`src/rtl/tt_adder_pkg.sv`:
```
// Shared constants for the adder exerciser: datapath width, LFSR taps, FSM state codes
// and the seed sanitiser.
package tt_adder_pkg;

  localparam int DATA_W = 8;
  localparam logic [15:0] LFSR_MASK = 16'hB400;

  typedef logic [2:0] state_t;
  localparam state_t IDLE   = 3'd0;
  localparam state_t LOAD   = 3'd1;
  localparam state_t SETTLE = 3'd2;
  localparam state_t CHECK  = 3'd3;
  localparam state_t DONE   = 3'd4;

  // An all-zero Galois LFSR would lock up, so a zero seed is replaced by 1.
  function automatic logic [15:0] lfsr_seed(input logic [15:0] seed);
    return (seed == 16'h0000) ? 16'h0001 : seed;
  endfunction

endpackage

```
`src/rtl/tt_lfsr16.sv`:
```
// 16-bit right-shifting Galois LFSR (x^16+x^14+x^13+x^11+1) with synchronous
// reload from a seed; reusable by other self-test blocks.
module tt_lfsr16
  import tt_adder_pkg::*;
(
  input  logic        clk,
  input  logic        rst,
  input  logic        load,
  input  logic [15:0] seed,
  input  logic        step,
  output logic [15:0] state
);

  always_ff @(posedge clk) begin
    // NOTE: sequential state uses non-blocking assignments so every register samples pre-edge values.
    if (rst || load) begin
      state <= lfsr_seed(seed);
    end else if (step) begin
      state <= state[0] ? ((state >> 1) ^ LFSR_MASK) : (state >> 1);
    end
  end

endmodule

```
`src/rtl/tt_adder_exerciser.sv`:
```
// Built-in self-test initiator for the 8-bit adder: drives LFSR operand pairs and checks
// the returned sum. Optional first-failure capture: define TT_ADDER_EXERCISER_FAILCAPTURE_EN.
module tt_adder_exerciser
  import tt_adder_pkg::*;
#(
  parameter logic [15:0] SEED    = 16'hACE1,
  parameter int          NUM_VEC = 16,
  parameter int          LATENCY = 0
) (
  input  logic              clk,
  input  logic              rst,
  input  logic              start,
  output logic              busy,
  output logic              done,
  output logic [DATA_W-1:0] op_a,
  output logic [DATA_W-1:0] op_b,
  input  logic [DATA_W-1:0] sum_in,
  output logic [DATA_W-1:0] vec_count,
  output logic [DATA_W-1:0] err_count,
  output logic              pass
`ifdef TT_ADDER_EXERCISER_FAILCAPTURE_EN
  ,
  output logic [DATA_W-1:0] fail_a,
  output logic [DATA_W-1:0] fail_b,
  output logic [DATA_W-1:0] fail_sum,
  output logic [DATA_W-1:0] fail_idx
`endif
);

  state_t              state;
  logic [3:0]          settle_cnt;
  logic [15:0]         lfsr;
  logic                accept;
  logic                mismatch;
  logic [DATA_W-1:0]   sum_exp;
  logic [DATA_W-1:0]   vec_next;
  logic [DATA_W-1:0]   err_next;

  assign accept = start && ((state == IDLE) || (state == DONE));

  tt_lfsr16 u_lfsr (
    .clk   (clk),
    .rst   (rst),
    .load  (accept),
    .seed  (SEED),
    .step  (state == CHECK),
    .state (lfsr)
  );

  always_comb begin
    // NOTE: every variable gets a default first so no path leaves it unassigned (no latch).
    sum_exp  = op_a + op_b;
    mismatch = (sum_in != sum_exp);
    vec_next = vec_count + 8'd1;
    err_next = err_count;
    if (mismatch && (err_count != 8'hFF)) begin
      err_next = err_count + 8'd1;
    end
  end

  always_ff @(posedge clk) begin
    if (rst) begin
      state      <= IDLE;
      settle_cnt <= 4'd0;
      busy       <= 1'b0;
      done       <= 1'b0;
      pass       <= 1'b0;
      op_a       <= '0;
      op_b       <= '0;
      vec_count  <= '0;
      err_count  <= '0;
`ifdef TT_ADDER_EXERCISER_FAILCAPTURE_EN
      fail_a     <= '0;
      fail_b     <= '0;
      fail_sum   <= '0;
      fail_idx   <= '0;
`endif
    end else begin
      case (state)
        IDLE, DONE: begin
          if (start) begin
            state     <= LOAD;
            busy      <= 1'b1;
            done      <= 1'b0;
            pass      <= 1'b0;
            vec_count <= '0;
            err_count <= '0;
`ifdef TT_ADDER_EXERCISER_FAILCAPTURE_EN
            fail_a    <= '0;
            fail_b    <= '0;
            fail_sum  <= '0;
            fail_idx  <= '0;
`endif
          end
        end
        LOAD: begin
          op_a       <= lfsr[15:8];
          op_b       <= lfsr[7:0];
          settle_cnt <= 4'(LATENCY);
          state      <= (LATENCY > 0) ? SETTLE : CHECK;
        end
        SETTLE: begin
          settle_cnt <= settle_cnt - 4'd1;
          if (settle_cnt == 4'd1) begin
            state <= CHECK;
          end
        end
        CHECK: begin
          vec_count <= vec_next;
          err_count <= err_next;
`ifdef TT_ADDER_EXERCISER_FAILCAPTURE_EN
          // err_count is still zero only until the first mismatch of the run.
          if (mismatch && (err_count == 8'd0)) begin
            fail_a   <= op_a;
            fail_b   <= op_b;
            fail_sum <= sum_in;
            fail_idx <= vec_count;
          end
`endif
          if (vec_next == 8'(NUM_VEC)) begin
            state <= DONE;
            busy  <= 1'b0;
            done  <= 1'b1;
            pass  <= (err_next == 8'd0);
          end else begin
            state <= LOAD;
          end
        end
        default: state <= IDLE;
      endcase
    end
  end

endmodule

```
`config.mk`:
```
export PLATFORM = ihp-sg13g2
export DESIGN_NAME = tt_adder_exerciser
export DESIGN_NICKNAME = d
export VERILOG_FILES = /design/src/rtl/tt_adder_pkg.sv /design/src/rtl/tt_lfsr16.sv /design/src/rtl/tt_adder_exerciser.sv
export SDC_FILE = /design/constraint.sdc
export NUM_CORES = 1
export LEC_CHECK = 0
export ABC_AREA = 1
export CAP_MARGIN = 20
export CELL_PAD_IN_SITES_DETAIL_PLACEMENT = 1
export CELL_PAD_IN_SITES_GLOBAL_PLACEMENT = 1
export CORE_UTILIZATION = 42
export CTS_CLUSTER_SIZE = 8
export DETAILED_ROUTE_END_ITERATION = 16
export DONT_BUFFER_PORTS = 1
export HOLD_SLACK_MARGIN = 0.12
export PLACE_DENSITY_LB_ADDON = 0.1
export SLEW_MARGIN = 20
export SYNTH_ARGS = -nofsm -noshare
export SYNTH_HDL_FRONTEND = slang
export SYNTH_SLANG_ARGS = --single-unit
```
`constraint.sdc`:
```
create_clock -name clk -period 2.3 [get_ports clk]
set_input_delay 0.575 -clock clk [delete_from_list [all_inputs] [get_ports clk]]
set_output_delay 0.575 -clock clk [all_outputs]
set_load 0.05 [all_outputs]
```
After elaboration in Yosys (flattened, before gate mapping)
Index checks and enable logic that the tools add are counted.
Storage, ports and cells
  register bits after elaboration: 58
  input bits: 11
  output and inout bits: 35
  logic and storage cells: 56
Operators by class
  add/sub/neg operators: 4
  equality and inequality tests: 11
  mux-type cells: 18
  bitwise operators: 1
  reduce and logical (&&, ||, !) cells: 12
Operator list (number)
  8-bit case mux with 2 select lines: 2
  8-bit by 1-bit adder with 8-bit output, second input constant: 2
  16-bit two-way mux: 1
  8-bit two-way mux: 2
  3-bit case mux with 4 select lines: 1
  3-bit two-way mux: 3
  8-bit adder: 1
  8-bit by 5-bit equality test with 1-bit output, second input constant: 1
  8-bit zero test: 1
  8-bit inequality test: 1
  8-bit inequality test, second input constant: 1
  4-bit case mux with 2 select lines: 1
  3-bit by 2-bit equality test with 1-bit output, second input constant: 2
  2-bit inequality test, second input constant: 3
  1-bit case mux with 2 select lines: 3
  1-bit two-way mux: 5
  4-bit by 1-bit equality test with 1-bit output, second input constant: 1
  3-bit NOT with 4-bit output: 1
  2-bit AND reduction: 2
  2-bit nonzero test: 2
  4-bit by 1-bit subtractor with 4-bit output, second input constant: 1
  3-bit by 1-bit equality test with 1-bit output, second input constant: 1
  3-bit equality test, second input constant: 1
  3-bit zero test: 1
  other kinds (4): 6

Depth between registers and ports, before layout
Gate-level depths: netlist of the first run.
  word-level depth: 7
  gate-level depth with buffers: 23

Cells and area by module
From an unflattened synthesis of the first run, not the netlist that was laid out.
Unflattened totals
  cell total of the unflattened synthesis: 424
  area total of the unflattened synthesis: 5954.6 µm²
By module, submodules not included
  tt_adder_exerciser: instances 1, cells each 319, area each 4427.1 µm², seq. area each 2057.5 µm²
  tt_lfsr16: instances 1, cells each 105, area each 1527.5 µm², seq. area each 783.8 µm²

Worst setup path after synthesis of the first run
OpenSTA, ideal clock, no wires.
  path kind: flip-flop to flip-flop
  from: register op_b[0]
  to: register pass
  library setup time: 0.126 ns
  arrival time: 1.763 ns
  required time: 2.174 ns
  setup slack: 0.411 ns
  cell stages (with the launch flop): 23
  buffers on the path: 0
  cells stage by stage: dfrbpq_1 > nand2_2 > o21ai_1 > nand2_1 > nand2_2 > nand2_2 > nand2_2 > nand2_2 > nand2_2 > nand2_2 > nand2_2 > nand2_2 > nand2_1 > nand2_1 > nand2_1 > nand3_1 > nand2_2 > nor2_1 > xnor2_1 > nand2_1 > nor2_1 > nand2_1 > a21oi_1
Between the ends
  word-level cells in the longest chain between the ends: 7
Ends and longest elaborated chain
  start: declaration: RTL line tt_adder_exerciser.sv:16  | output logic [DATA_W-1:0] op_b,
  start signal: assignment: RTL line tt_adder_exerciser.sv:98  | op_b <= lfsr[7:0];
  8-bit adder: RTL line tt_adder_exerciser.sv:52  | sum_exp = op_a + op_b;
  8-bit inequality test: RTL line tt_adder_exerciser.sv:53  | mismatch = (sum_in != sum_exp);
  1-bit logical AND: RTL line tt_adder_exerciser.sv:56  | if (mismatch && (err_count != 8'hFF)) begin
  8-bit two-way mux: RTL line tt_adder_exerciser.sv:56
  8-bit zero test: RTL line tt_adder_exerciser.sv:124  | pass <= (err_next == 8'd0);
  1-bit two-way mux: RTL line tt_adder_exerciser.sv:120  | if (vec_next == 8'(NUM_VEC)) begin
  1-bit case mux with 2 select lines: RTL line tt_adder_exerciser.sv:79  | case (state)
  end signal: assignment: RTL line tt_adder_exerciser.sv:124
  end: declaration: RTL line tt_adder_exerciser.sv:20  | output logic pass
No other way between the ends. The select of a mux whose other input is x is not followed.
A chain may end at the register's enable or synchronous reset.

Final worst setup path of the first run
Same ends and word-level chain as after synthesis.

==> impl_summary.md, run 1 <==
Die
Once the floorplan was initialized, standard cells occupied a little over two fifths of the core. The core region is ~0.013 mm2. The number of core rows is 30. The number of tap instances is 0. The boundary pin count is 46. The die is between 150 and 200 um tall. The area of the die is around 0.023 mm2. The die is around 150 um wide.

Routing
The total vias in the final route is ~2,500. The number of optimization iterations in the first detailed-route pass is 4. The via count normalized by instance count is between 5 and 6. The average wire per cell in the routed design is 21.3 um.

Once detail routing completed, the nets flagged for antenna violations numbered 0. The final layout contains routed wiring with a total length of about 10,000 um. For this run, design rule violations remaining after detail routing come to 0. The detailed router finished its first iteration with around 110 violations.

Clocking
The number of buffers inserted by hold repair at cts is 0. The root buffer cell chosen for the clock tree is sg13g2_buf_4. The deepest level of the CTS H-tree is 4. Buffers added to address setup during post-CTS repair amount to 0. For the worst-skew pair, the clock arrives at the later sink with an insertion delay of approximately 0.33 ns. In this run, post-CTS repair resized a total of 0 instances. The clock tree from TritonCTS is built. Counting along the longest clock path gives a buffer depth of 2.

The total CTS buffers is 17. The tree built by TritonCTS fans out to 58 sinks. The clock-pin slew of the registers on the worst-case setup and hold paths is 0.03 ns.

Worst setup path
The logic depth of the worst register-to-register path is 22. The worst setup path is captured at a flip-flop. The type of the worst setup path is reg2reg.

At the worst endpoint, the arrival time is about 2.2 ns. The worst register-to-register path has a setup slack of 0.35 ns. The startpoint identified for the worst register-to-register timing path is op_b[0].

For the worst setup path, the data required time is about 2.5 ns. The startpoint class of the critical path is a flip-flop. In this run the critical register-to-register path is captured at pass. The beginning of the critical path is op_b[0].

The largest fanout of any net on the critical path is 5.

Global routing
The maximum number of pins on one net before global-route repair is 22. The number of global-route vias before repair is 2,665. The initial antenna violation count is 0.

After global routing the overflow that remains totals 0. The overall global routing resource usage is roughly 6.5%. The global-route wire length before repair is about 16,000 um.

Timing
The number of slew-limit violations in the final report is 0. Headroom to the max-slew limit came out at between 80% and 90%. The final count of hold timing violations is 0. For the pin with the worst max-slew slack, the measured transition is between 0.3 and 0.4 ns.

For the final database, setup skew stands at approximately 0.008 ns. The timing-limited maximum frequency is between 500 and 600 MHz. The number of max-fanout violations in the final report is 1. Setup repair after global routing left no endpoint under its margin. The worst-case hold slack is ~0.30 ns. The final critical path time including I/O delays and setup is 1.95 ns. After layout, the worst path uses between 80% and 90% of the clock period. For the final routed database, the setup TNS stands at 0 ns. Setup violations remaining at the end of the flow were counted as 0.

Placement
Summing all placed instances gives a cell area of slightly above 0.006 mm2. Buffers placed on the I/O ports in this run total 0. The placed cell count is approximately 450. The post-detailed-placement half-perimeter wirelength is just over 8000 um. Routability-driven placement finished with a final weighted congestion of roughly 0.46.

Cells and area
The relative area change from synthesis to final layout is 17.8%. The area of all placed cells without fillers is 0.00655 mm2. The layout has 923 filler cells. The diode insertion count for antenna repair is 0. The number of nets at the end of the flow is 485.

The fraction of layout instances using a drive strength above 1 is about 6.3%. The final non-filler cell total is between 400 and 500.

Synth
The number of cells produced by synthesis is between 300 and 400. The post-synthesis instance area is ~0.0056 mm2. In the post-synthesis netlist, the biggest area contributors are sg13g2_dfrbpq_1 51%, sg13g2_nand2_1 9.3%, sg13g2_a21oi_1 6.5%.

Of all cell types, the one taking the most synthesized area is sg13g2_dfrbpq_1. The part of the Yosys area used for sequential elements is between 50% and 60%. The number of distinct library cells after synthesis is 23.

The area share of the largest cell type after synthesis is around half. Dividing the synthesized area by the synthesized cell count gives ~15 um2. In this run, synthesis produced a sequential element count of 58. For this run, the number of Yosys warnings is 1.

Power
The leakage component of the power is about 380 nW. In this run, the combinational gates consume a little over a fifth of the power. The net switching power figure is around 910 uW.

The worst-case IR drop observed on VDD is 11,800 uV. Net switching is approximately 28% of the power. Internal power comes to approximately 2.3 mW. The clock network burns around a quarter of the power.

The ratio of total power to cell area is 496 mW/mm2. Summing internal, switching and leakage power gives ~3.2 mW. Registers are responsible for 53.1% of the overall power.

Min path
The endpoint of the worst hold path is err_count[0]. The kind of path behind the tightest hold check is in2reg. The startpoint identified for the worst hold timing path is rst.

Counting instances, the worst hold path has a depth of 1.

Run status
The final reports fail on max-fanout violations. The run finished, with violations left.

Job
The number of maximum-capacitance constraint violations is 0.
-- power by group through the flow --
stage          clock network, mW  logic [mW]  registers, mW
2_1_floorplan                  0       0.443           1.83
3_3_place_gp                   0       0.693           1.73
3_5_place_dp                   0       0.707           1.74
4_1_cts                    0.843       0.711           1.73
5_1_grt                    0.887       0.793           1.74
6_report                   0.822       0.702           1.72
-- stage by stage --
step | util (%) | setup slack (ns)
after detailed placement | 46.9 | 0.281
after global routing | 50.3 | 0.0872
after global placement | 46.9 | 0.357
after floorplan | - | 0.411
final | 50.3 | 0.349
after CTS | 50.2 | 0.265
-- worst max path at each step --
stage	slack, ns	cells after the start	endpoint
2_1_floorplan	0.41	22	pass
3_3_place_gp	0.36	13	pass
3_5_place_dp	0.28	18	pass
6_report	0.35	22	pass
4_1_cts	0.26	22	pass
5_1_grt	0.09	22	pass
-- state kept, by name, indices dropped and copies added, names as in the netlist, 3 cells and up --
| register | cells |
|---|---|
| op_b | 8 |
| err_count | 8 |
| state | 3 |
| op_a | 8 |
| settle_cnt | 4 |
| u_lfsr.state | 16 |
| vec_count | 8 |
-- placed cells by master, fill, tap and decap left out --
cell	Yosys	final
sg13g2_nor3_1	6	6
sg13g2_nor4_1	2	2
sg13g2_dfrbpq_1	58	58
sg13g2_inv_1	48	54
sg13g2_buf_4	0	2
sg13g2_nor2b_1	5	5
sg13g2_nand3_1	21	21
sg13g2_nand3b_1	3	3
sg13g2_nand4_1	3	3
sg13g2_nand2_2	11	11
sg13g2_buf_8	0	16
sg13g2_nor2_1	24	24
sg13g2_nand2_1	71	71
sg13g2_tiehi	1	58
sg13g2_a221oi_1	4	4
sg13g2_a21o_1	1	1
sg13g2_a22oi_1	1	1
sg13g2_or2_1	1	1
sg13g2_nand2b_1	5	5
sg13g2_a21oi_1	40	40
sg13g2_buf_1	14	33
sg13g2_xor2_1	10	10
sg13g2_xnor2_1	12	12
sg13g2_o21ai_1	36	36
sg13g2_nor2_2	1	1
-- synth_stat cells (all sizes together) --
master,count
a21o,1
a22oi,1
nand2,82
nand3b,3
a21oi,40
nand4,3
or2,1
a221oi,4
xor2,10
dfrbpq,58
nand2b,5
o21ai,36
tiehi,1
nor4,2
nor3,6
buf,14
nor2b,5
xnor2,12
nor2,25
nand3,21
inv,48
-- cell type report --
class	instances	area (um2)	area share, %
tie	58	421	6.43
inverter	48	261	3.99
clock buffer	17	392	5.98
timing repair buffer	34	254	3.88
multi-input combinational	257	2350	35.8
clock inverter	6	32.7	0.499
sequential	58	2840	43.4
-- worst max-delay path, stage by stage, from the launching register on --
cell,delay [ns]
sg13g2_dfrbpq_1,0.22
sg13g2_nand2_2,0.08
sg13g2_o21ai_1,0.15
sg13g2_nand2_1,0.09
sg13g2_nand2_2,0.06
sg13g2_nand2_2,0.05
sg13g2_nand2_2,0.05
sg13g2_nand2_2,0.05
sg13g2_nand2_2,0.05
sg13g2_nand2_2,0.07
sg13g2_nand2_2,0.05
sg13g2_nand2_2,0.07
sg13g2_nand3b_1,0.06
sg13g2_nand2_1,0.05
sg13g2_nand3_1,0.04
sg13g2_buf_4,0.10
sg13g2_nand2_2,0.09
sg13g2_nor2_1,0.09
sg13g2_xnor2_1,0.12
sg13g2_nand2_1,0.09
sg13g2_nor2_1,0.08
sg13g2_nand2_1,0.07
sg13g2_a21oi_1,0.07
-- kinds of logic (layout without fill, tap and decap cells) --
logic type / Yosys count / after routing / synth area share [%]
other: 1 / 58 / 0.131
AOI/OAI and AO/OA: 82 / 82 / 13.9
xor gates and xnor gates: 22 / 22 / 5.74
buffers and inverters: 62 / 105 / 6.53
and+or+nand+nor: 153 / 153 / 22.6
DFF: 58 / 58 / 51.1
-- per-layer routing --
layer,global-route usage (%),up-vias,routed length [um]
Metal1,-,1406,-
Metal2,15.7,1078,5510
Metal3,10.7,10,4620
Metal4,0,0,27
Metal5,0,-,0
Power figures use the tool's default switching activity.
==> run 2: changes to the inputs <==
Clock period 2.3 ns to 2 ns, I/O delays scaled along.
==> run 2 against run 1 <==
Compared with the run above: the flow still finishes with violations (max-fanout violations); sequential share of layout area is 1.1 points lower; die area is the same; cell count rose by 4.4%; clock-buffer cell count did not move; utilization up 1.5 points; register-to-register slack worse by 0.19 ns; clock power up 16%; clock skew is 0.0027 ns lower; setup slack worse by 0.19 ns; non-clock buffer count rose by 21; power is 17% higher; routed wire length up 3.2%; critical path type unchanged; critical endpoint unchanged.
==> impl_summary.md, run 2 (synthesized netlist as in run 1, its figures left out) <==
Routing
The iteration-0 DRC count of the detailed router is 82 (-24%). The number of remaining DRC errors came to 0 (unchanged). The length of routed wiring on Metal2 is 5660 um (+2.6%). The via count normalized by instance count is 5.15 (-1.3%). The routed wire length is 10,500 um (+3.2%). The number of optimization iterations in the first detailed-route pass is 4 (unchanged). The total length of routed Metal4 wires is 17 um (-37%).

The average wire per cell in the routed design came to 21.0 um (-1.1%). Signal routing reaches up to Metal4. The sum of Metal3 wire segment lengths after detailed routing was 4810 um (+4.2%). The total vias in the final route is 2,570 (+3.0%). The remaining number of nets flagged by the antenna check after routing is 0 (unchanged).

Global routing
The overall global routing resource usage is 6.67% (+0.22 points). The number of global-route vias before repair is 2,723 (+2.2%). The global-route wire length before repair came to 16,800 um (+2.6%). The initial antenna violation count was 0 (unchanged). The total global routing overflow was 0 (unchanged). The maximum number of pins on one net before global-route repair is 22 (unchanged).

Timing
The measured slew at the worst slew-check pin came to 0.303 ns (+0.000773 ns). The final count of hold timing violations came to 0 (unchanged). The worst-case hold slack was 0.214 ns (-0.0855 ns).

The setup TNS was 0 ns (unchanged). The timing-limited maximum frequency is 542 MHz (+5.8%). The worst-case headroom to the max-slew limit is 87.9% (about the same). The number of slew-limit violations in the final report was 0 (unchanged). The number of max-fanout violations in the final report is 1 (unchanged). The final critical path time including I/O delays and setup is 1.84 ns (-0.107 ns).

Setup repair after global routing could not meet its margin everywhere. The fraction of the cycle the final worst path needs was 92.2% (+7.4 points). The final count of negative-setup-slack endpoints is 0 (unchanged). The setup clock skew after layout is 0.00519 ns (-0.00272 ns). The worst setup slack after layout is 0.156 ns (-0.193 ns).

Worst setup path
STA classifies the critical path startpoint as a flip-flop. The required time at the worst-slack endpoint came to 2.21 ns (-0.29 ns). The type of the worst setup path is reg2reg. The most prevalent standard cell on the critical path is sg13g2_nand2_2.

The largest fanout of any net on the critical path came to 5 (unchanged). In this run the critical register-to-register path is launched from op_b[0]. The signal on the critical path passes through nand2_2 > o21ai_1 > nand2_1 > nand2_2 > nand2_2 > nand2_2 > nand2_2 > nand2_2 > nand2_2 > nand2_2 > nand2_2 > nand3b_1 > nand2_1 > nand3_1 > buf_4 > nand2_2 > nor2_2 > xnor2_1 > nand2_1 > nor2_1 > nand2_1 > a21oi_1. The delay of the slowest cell on the worst path is 0.19 ns (-0.03 ns). The worst setup path is captured at a flip-flop.

The worst register-to-register path ends at pass. The logic depth of the worst register-to-register path is 22 (unchanged). The arrival time of data at the critical path endpoint was 2.05 ns (-0.10 ns). The worst setup slack for register-to-register paths was 0.16 ns (-0.19 ns). Tracing the worst setup path back leads to its startpoint at op_b[0]. On the critical path, the stage with the largest delay is an instance of sg13g2_dfrbpq_2.

Power
The total design power was 3.79 mW (+17%). The ratio of total power to cell area is 562 mW/mm2 (+13%). The leakage component of the power is 368 nW (-4.2%).

The worst supply voltage drop on vdd is 10,500 uV (-12%).

Clocking
The deepest level of the CTS H-tree is 4 (unchanged). The cell at the root of the clock tree is sg13g2_buf_4. The total CTS buffers is 17 (unchanged). The clock tree buffer depth was 2 (unchanged).

The clock-pin slew of the registers on the worst-case setup and hold paths is 0.03 ns (about the same). The number of buffers inserted by hold repair at cts was 0 (unchanged). The clock latency reported for the late side of the worst-skew pair is 0.33 ns (about the same). TritonCTS built the clock tree.

The clock sink count came to 58 (unchanged).

Placement
The placed cell count came to 463 (+2.2%). The post-place instance area came to 0.00618 mm2 (+1.2%). The post-placement setup slack is 0.0379 ns (-0.243 ns). The post-detailed-placement half-perimeter wirelength is 8140 um (+0.25%). The number of input and output port buffers inserted is 0 (unchanged). The placer congestion estimate came to 0.460 (+0.35%).

Cells and area
The fraction of layout instances using a drive strength above 1 was 8.42% (+2.1 points). The area of all placed cells without fillers was 0.00674 mm2 (+2.9%). The end-of-flow core utilization is 51.8% (+1.5 points). The flip-flop count of the largest register after layout is 16 (unchanged). The number of nets at the end of the flow came to 506 (+4.3%). The final non-filler cell total is 499 (+4.4%). The most frequent standard cell in the layout excluding fill and tap cells is sg13g2_nand2_1. The relative area change from synthesis to final layout is 21.2%. The library cells used most frequently in the layout, excluding fill and tap cells, are 69 x sg13g2_nand2_1, 58 x sg13g2_tiehi, 54 x sg13g2_dfrbpq_1, 54 x sg13g2_buf_1, 53 x sg13g2_inv_1. The diode insertion count for antenna repair came to 0 (unchanged). The register with the most flip-flops is u_lfsr.state.

Die
The area of the die came to 0.0225 mm2 (unchanged). The width of the die came to 150 um (unchanged). The die outline height came to 150 um (unchanged).

The core region area is 0.0130 mm2 (unchanged). The number of tap instances is 0 (unchanged). The boundary pin count is 46 (unchanged).

The number of core rows is 30 (unchanged). The initial core utilization is 42.7% (unchanged).

Min path
The cell depth of the worst hold path is 1 (unchanged). The kind of path behind the tightest hold check is in2reg. The endpoint of the worst hold path is err_count[2]. The worst hold path begins at rst.

Run status
The checks that failed: max-fanout violations. The run finished, with violations left.

Job
The number of maximum-capacitance constraint violations is 0 (unchanged).
==> run 2: changes by cell type in the layout (fill, tap and decap cells not counted), sizes merged <==
cell and delta:
buf +21
==> run 2: worst max-delay path by stage <==
stage                     endpoint  cells after the start  slack [ns]
after floorplan               pass                     22        0.11
after global placement        pass                     18         0.1
after detailed placement      pass                     18        0.04
after CTS                     pass                     18        0.02
after global routing          pass                     22       -0.07
final                         pass                     22        0.16
==> run 2: routing by layer <==
metal / up-vias / track usage, %
Metal4: 0 / 0
Metal2: 1103 / 16.4
Metal5: - / 0
Metal3: 6 / 10.9
Metal1: 1461 / -
==> run 2: what timing repair did <==
action,CTS,global route
gates resized for setup,0,12
endpoints found under the setup margin,0,6
setup buffers,0,13
endpoints found under the hold margin,0,0
==> run 2: area by class of cell <==
| class | instances | area, um2 |
|---|---|---|
| sequential | 58 | 2850 |
| clock buffer | 17 | 392 |
| tie | 58 | 421 |
| timing repair buffer | 55 | 406 |
| fill | 939 | 6270 |
| multi-input combinational | 257 | 2380 |
| clock inverter | 6 | 32.7 |
| inverter | 48 | 263 |
==> run 2: critical path: cells and delay by family, from the launching register on <==
family	cells	cell delay, ns
xor+xnor	1	0.12
flops	1	0.19
simple gates	18	1.11
compound gates	2	0.20
buf+inv	1	0.11
==> run 2: power by group <==
part | internal (mW) | switching (mW)
sequential | 1.81 | 0.112
clock | 0.611 | 0.345
combinational | 0.297 | 0.614
==> run 3: changes to the inputs <==
Settings changed: CORE_ASPECT_RATIO set to 0.75.
==> run 3 against run 2 <==
Compared with the run above: sequential power about the same; maximum frequency decreased by 4.9%; non-clock buffer count increased by 1; die area increased by 0.37%; first-iteration DRC count increased by 79%; setup slack got worse by 0.095 ns; the flow still finishes with violations (max-fanout violations); routed wire length increased by 9.0%; sequential share of layout area decreased by 0.20 points; clock-buffer cell count unchanged.
==> impl_summary.md, run 3 (synthesized netlist as in run 1, its figures left out) <==
Run status
The run finished, with violations left. The checks that failed: max-fanout violations.

Worst setup path
In this run the worst setup path terminates at pass. In this run the critical register-to-register path is captured at pass. The logic depth of the worst register-to-register path is 22 (unchanged). The largest fanout of any net on the critical path is 4 (-1). The setup path with the least slack is of type reg2reg. The worst setup slack for register-to-register paths is 0.06 ns (-0.09 ns). The launching point of the worst reg2reg path is op_b[1].

The arrival time of data at the critical path endpoint is 2.15 ns (+0.10 ns). The required time at the worst-slack endpoint is 2.21 ns (about the same). STA classifies the critical path startpoint as a flip-flop. The worst setup path is captured at a flip-flop.

The beginning of the critical path is op_b[1].

Clocking
The clock tree from TritonCTS is built. The clock latency reported for the late side of the worst-skew pair was 0.34 ns (about the same). The clock tree buffer depth is 2 (unchanged). The clock sink count was 58 (unchanged). The clock-pin slew of the registers on the worst-case setup and hold paths is 0.03 ns (about the same).

The total CTS buffers was 17 (unchanged). The number of buffers inserted by hold repair at cts came to 0 (unchanged). Clock tree synthesis selected as its root buffer the cell sg13g2_buf_4.

The deepest level of the CTS H-tree came to 4 (unchanged).

Die
The initial core utilization is 44.4% (+1.7 points). The number of tap instances came to 0 (unchanged). The number of core rows is 25 (-17%). The die outline height was 135 um (-10%).

The boundary pin count is 46 (unchanged). The area of the die is 0.0226 mm2 (+0.37%). The core region area is 0.0125 mm2 (-3.8%). The width of the die is 168 um (+12%).

Cells and area
In the layout the commonest cells are 65 x sg13g2_nand2_1, 58 x sg13g2_tiehi, 55 x sg13g2_buf_1. The flip-flop count of the largest register after layout came to 16 (unchanged). From synthesis to final layout, the design area changed by 21.9%.

The fraction of layout instances using a drive strength above 1 came to 10.0% (+1.6 points). The diode insertion count for antenna repair is 0 (unchanged). The number of nets at the end of the flow was 507 (+0.20%). The most frequent standard cell in the layout excluding fill and tap cells is sg13g2_nand2_1. The register with the most flip-flops is u_lfsr.state. The final non-filler cell total was 500 (+0.20%).

Routing
The number of remaining DRC errors is 0 (unchanged). The iteration-0 DRC count of the detailed router was 147 (+79%). The total vias in the final route is 2,686 (+4.5%). The via count normalized by instance count is 5.37 (+4.3%). The routed wire length is 11,400 um (+9.0%).

The number of optimization iterations in the first detailed-route pass was 4 (unchanged). The average wire per cell in the routed design is 22.9 um (+8.8%). The remaining number of nets flagged by the antenna check after routing came to 0 (unchanged).

Placement
The number of input and output port buffers inserted is 0 (unchanged). The post-detailed-placement half-perimeter wirelength was 8800 um (+8.0%). The post-placement setup slack is 0.00408 ns (-0.0338 ns). The placer congestion estimate is 0.453 (-1.6%). The placed cell count is 465 (+0.43%).

Power
The total design power is 3.83 mW (+1.0%). The leakage component of the power was 333 nW (-9.4%). The ratio of total power to cell area was 565 mW/mm2 (+0.48%). The worst supply voltage drop on vdd is 6980 uV (-33%).

Timing
The worst setup slack after layout is 0.0606 ns (-0.0949 ns). The timing-limited maximum frequency is 516 MHz (-4.9%). The final count of negative-setup-slack endpoints is 0 (unchanged). The measured slew at the worst slew-check pin is 0.309 ns (+0.00537 ns). The fraction of the cycle the final worst path needs is 97.0% (+4.7 points). The setup clock skew after layout was 0.00537 ns (+0.000178 ns). The final critical path time including I/O delays and setup is 1.94 ns (+0.0949 ns).

The final count of hold timing violations was 0 (unchanged). The number of slew-limit violations in the final report is 0 (unchanged). The number of max-fanout violations in the final report is 1 (unchanged). Setup repair after global routing could not meet its margin everywhere. The worst-case headroom to the max-slew limit is 87.7% (-0.21 points).

Global routing
The overall global routing resource usage is 7.11% (+0.44 points). The global-route wire length before repair was 17,800 um (+5.9%). The initial antenna violation count is 0 (unchanged). The total global routing overflow is 0 (unchanged).

The maximum number of pins on one net before global-route repair is 22 (unchanged). The number of global-route vias before repair is 2,806 (+3.0%).

Job
The number of maximum-capacitance constraint violations is 0 (unchanged).

Min path
The kind of path behind the tightest hold check is in2reg.
run 3: changes by cell type in the layout (fill, tap and decap cells not counted), sizes merged:
cell	previous run	this run
buf	72	73
run 3: stage by stage:
stage / cell area (um2) / utilization (%) / TNS, ns / hold slack, ns
final: 6780 / 54.1 / 0 / 0.216
after detailed placement: 6190 / 49.4 / 0 / 0.302
after global placement: 6190 / 49.4 / 0 / 0.291
after global routing: 6780 / 54.1 / -0.192 / 0.196
after CTS: 6640 / 53.0 / 0 / 0.213
after floorplan: 5970 / - / 0 / 0.277
run 3: area by class of cell:
class	count	area [um2]
clock buffers	17	392
multi-input cells	257	2400
repair buffers	56	414
clock inverters	6	32.7
fillers	904	5740
flip-flops and latches	58	2850
inverters	48	263
tie cells	58	421
run 3: worst min-delay path by stage:
stage / from / endpoint / slack [ns] / depth (start not counted)
6_report: rst / err_count[2] / 0.22 / 1
5_1_grt: rst / vec_count[7] / 0.20 / 1
4_1_cts: rst / vec_count[7] / 0.21 / 1
3_5_place_dp: u_lfsr.state[12] / u_lfsr.state[11] / 0.30 / 2
3_3_place_gp: u_lfsr.state[12] / u_lfsr.state[11] / 0.29 / 2
2_1_floorplan: u_lfsr.state[5] / op_b[5] / 0.28 / 2
run 3: worst max-delay path: stages, from the launching register on:
cell	delay, ns
sg13g2_dfrbpq_2	0.20
sg13g2_nor2_2	0.08
sg13g2_o21ai_1	0.10
sg13g2_nand2_1	0.06
sg13g2_nand2_2	0.07
sg13g2_nand2_2	0.04
sg13g2_nand2_2	0.06
sg13g2_nand2_2	0.04
sg13g2_nand2_2	0.06
sg13g2_nand2_2	0.05
sg13g2_buf_1	0.09
sg13g2_nand3_1	0.08
sg13g2_nand3_1	0.06
sg13g2_nand2_1	0.07
sg13g2_nand3_1	0.06
sg13g2_buf_4	0.11
sg13g2_nand2_2	0.08
sg13g2_nor2_2	0.10
sg13g2_xnor2_1	0.12
sg13g2_nand2_1	0.10
sg13g2_nor2_2	0.07
sg13g2_nand2_2	0.06
sg13g2_a21oi_2	0.06
run 3: power breakdown:
group          switching (mW)  total (mW)  internal [mW]
sequential              0.119        1.93           1.81
clock                   0.352       0.963          0.611
combinational           0.635       0.933          0.298
total                    1.11        3.83           2.72
run 3: repair_timing:
| action | CTS | global route |
|---|---|---|
| setup buffers | 2 | 10 |
| setup endpoints to repair | 1 | 2 |
| gates resized for setup | 0 | 20 |
| gates cloned | 0 | 0 |
| pin swaps | 0 | 12 |
run 3: routing by layer:
| metal | routed length [um] | share of wire [%] | up-vias | global-route usage (%) |
|---|---|---|---|---|
| Metal1 | - | - | 1454 | - |
| Metal2 | 6130 | 54 | 1205 | 17.4 |
| Metal3 | 5210 | 46 | 27 | 11.7 |
| Metal4 | 86 | 0.75 | 0 | 0 |
| Metal5 | 0 | 0 | - | 0 |
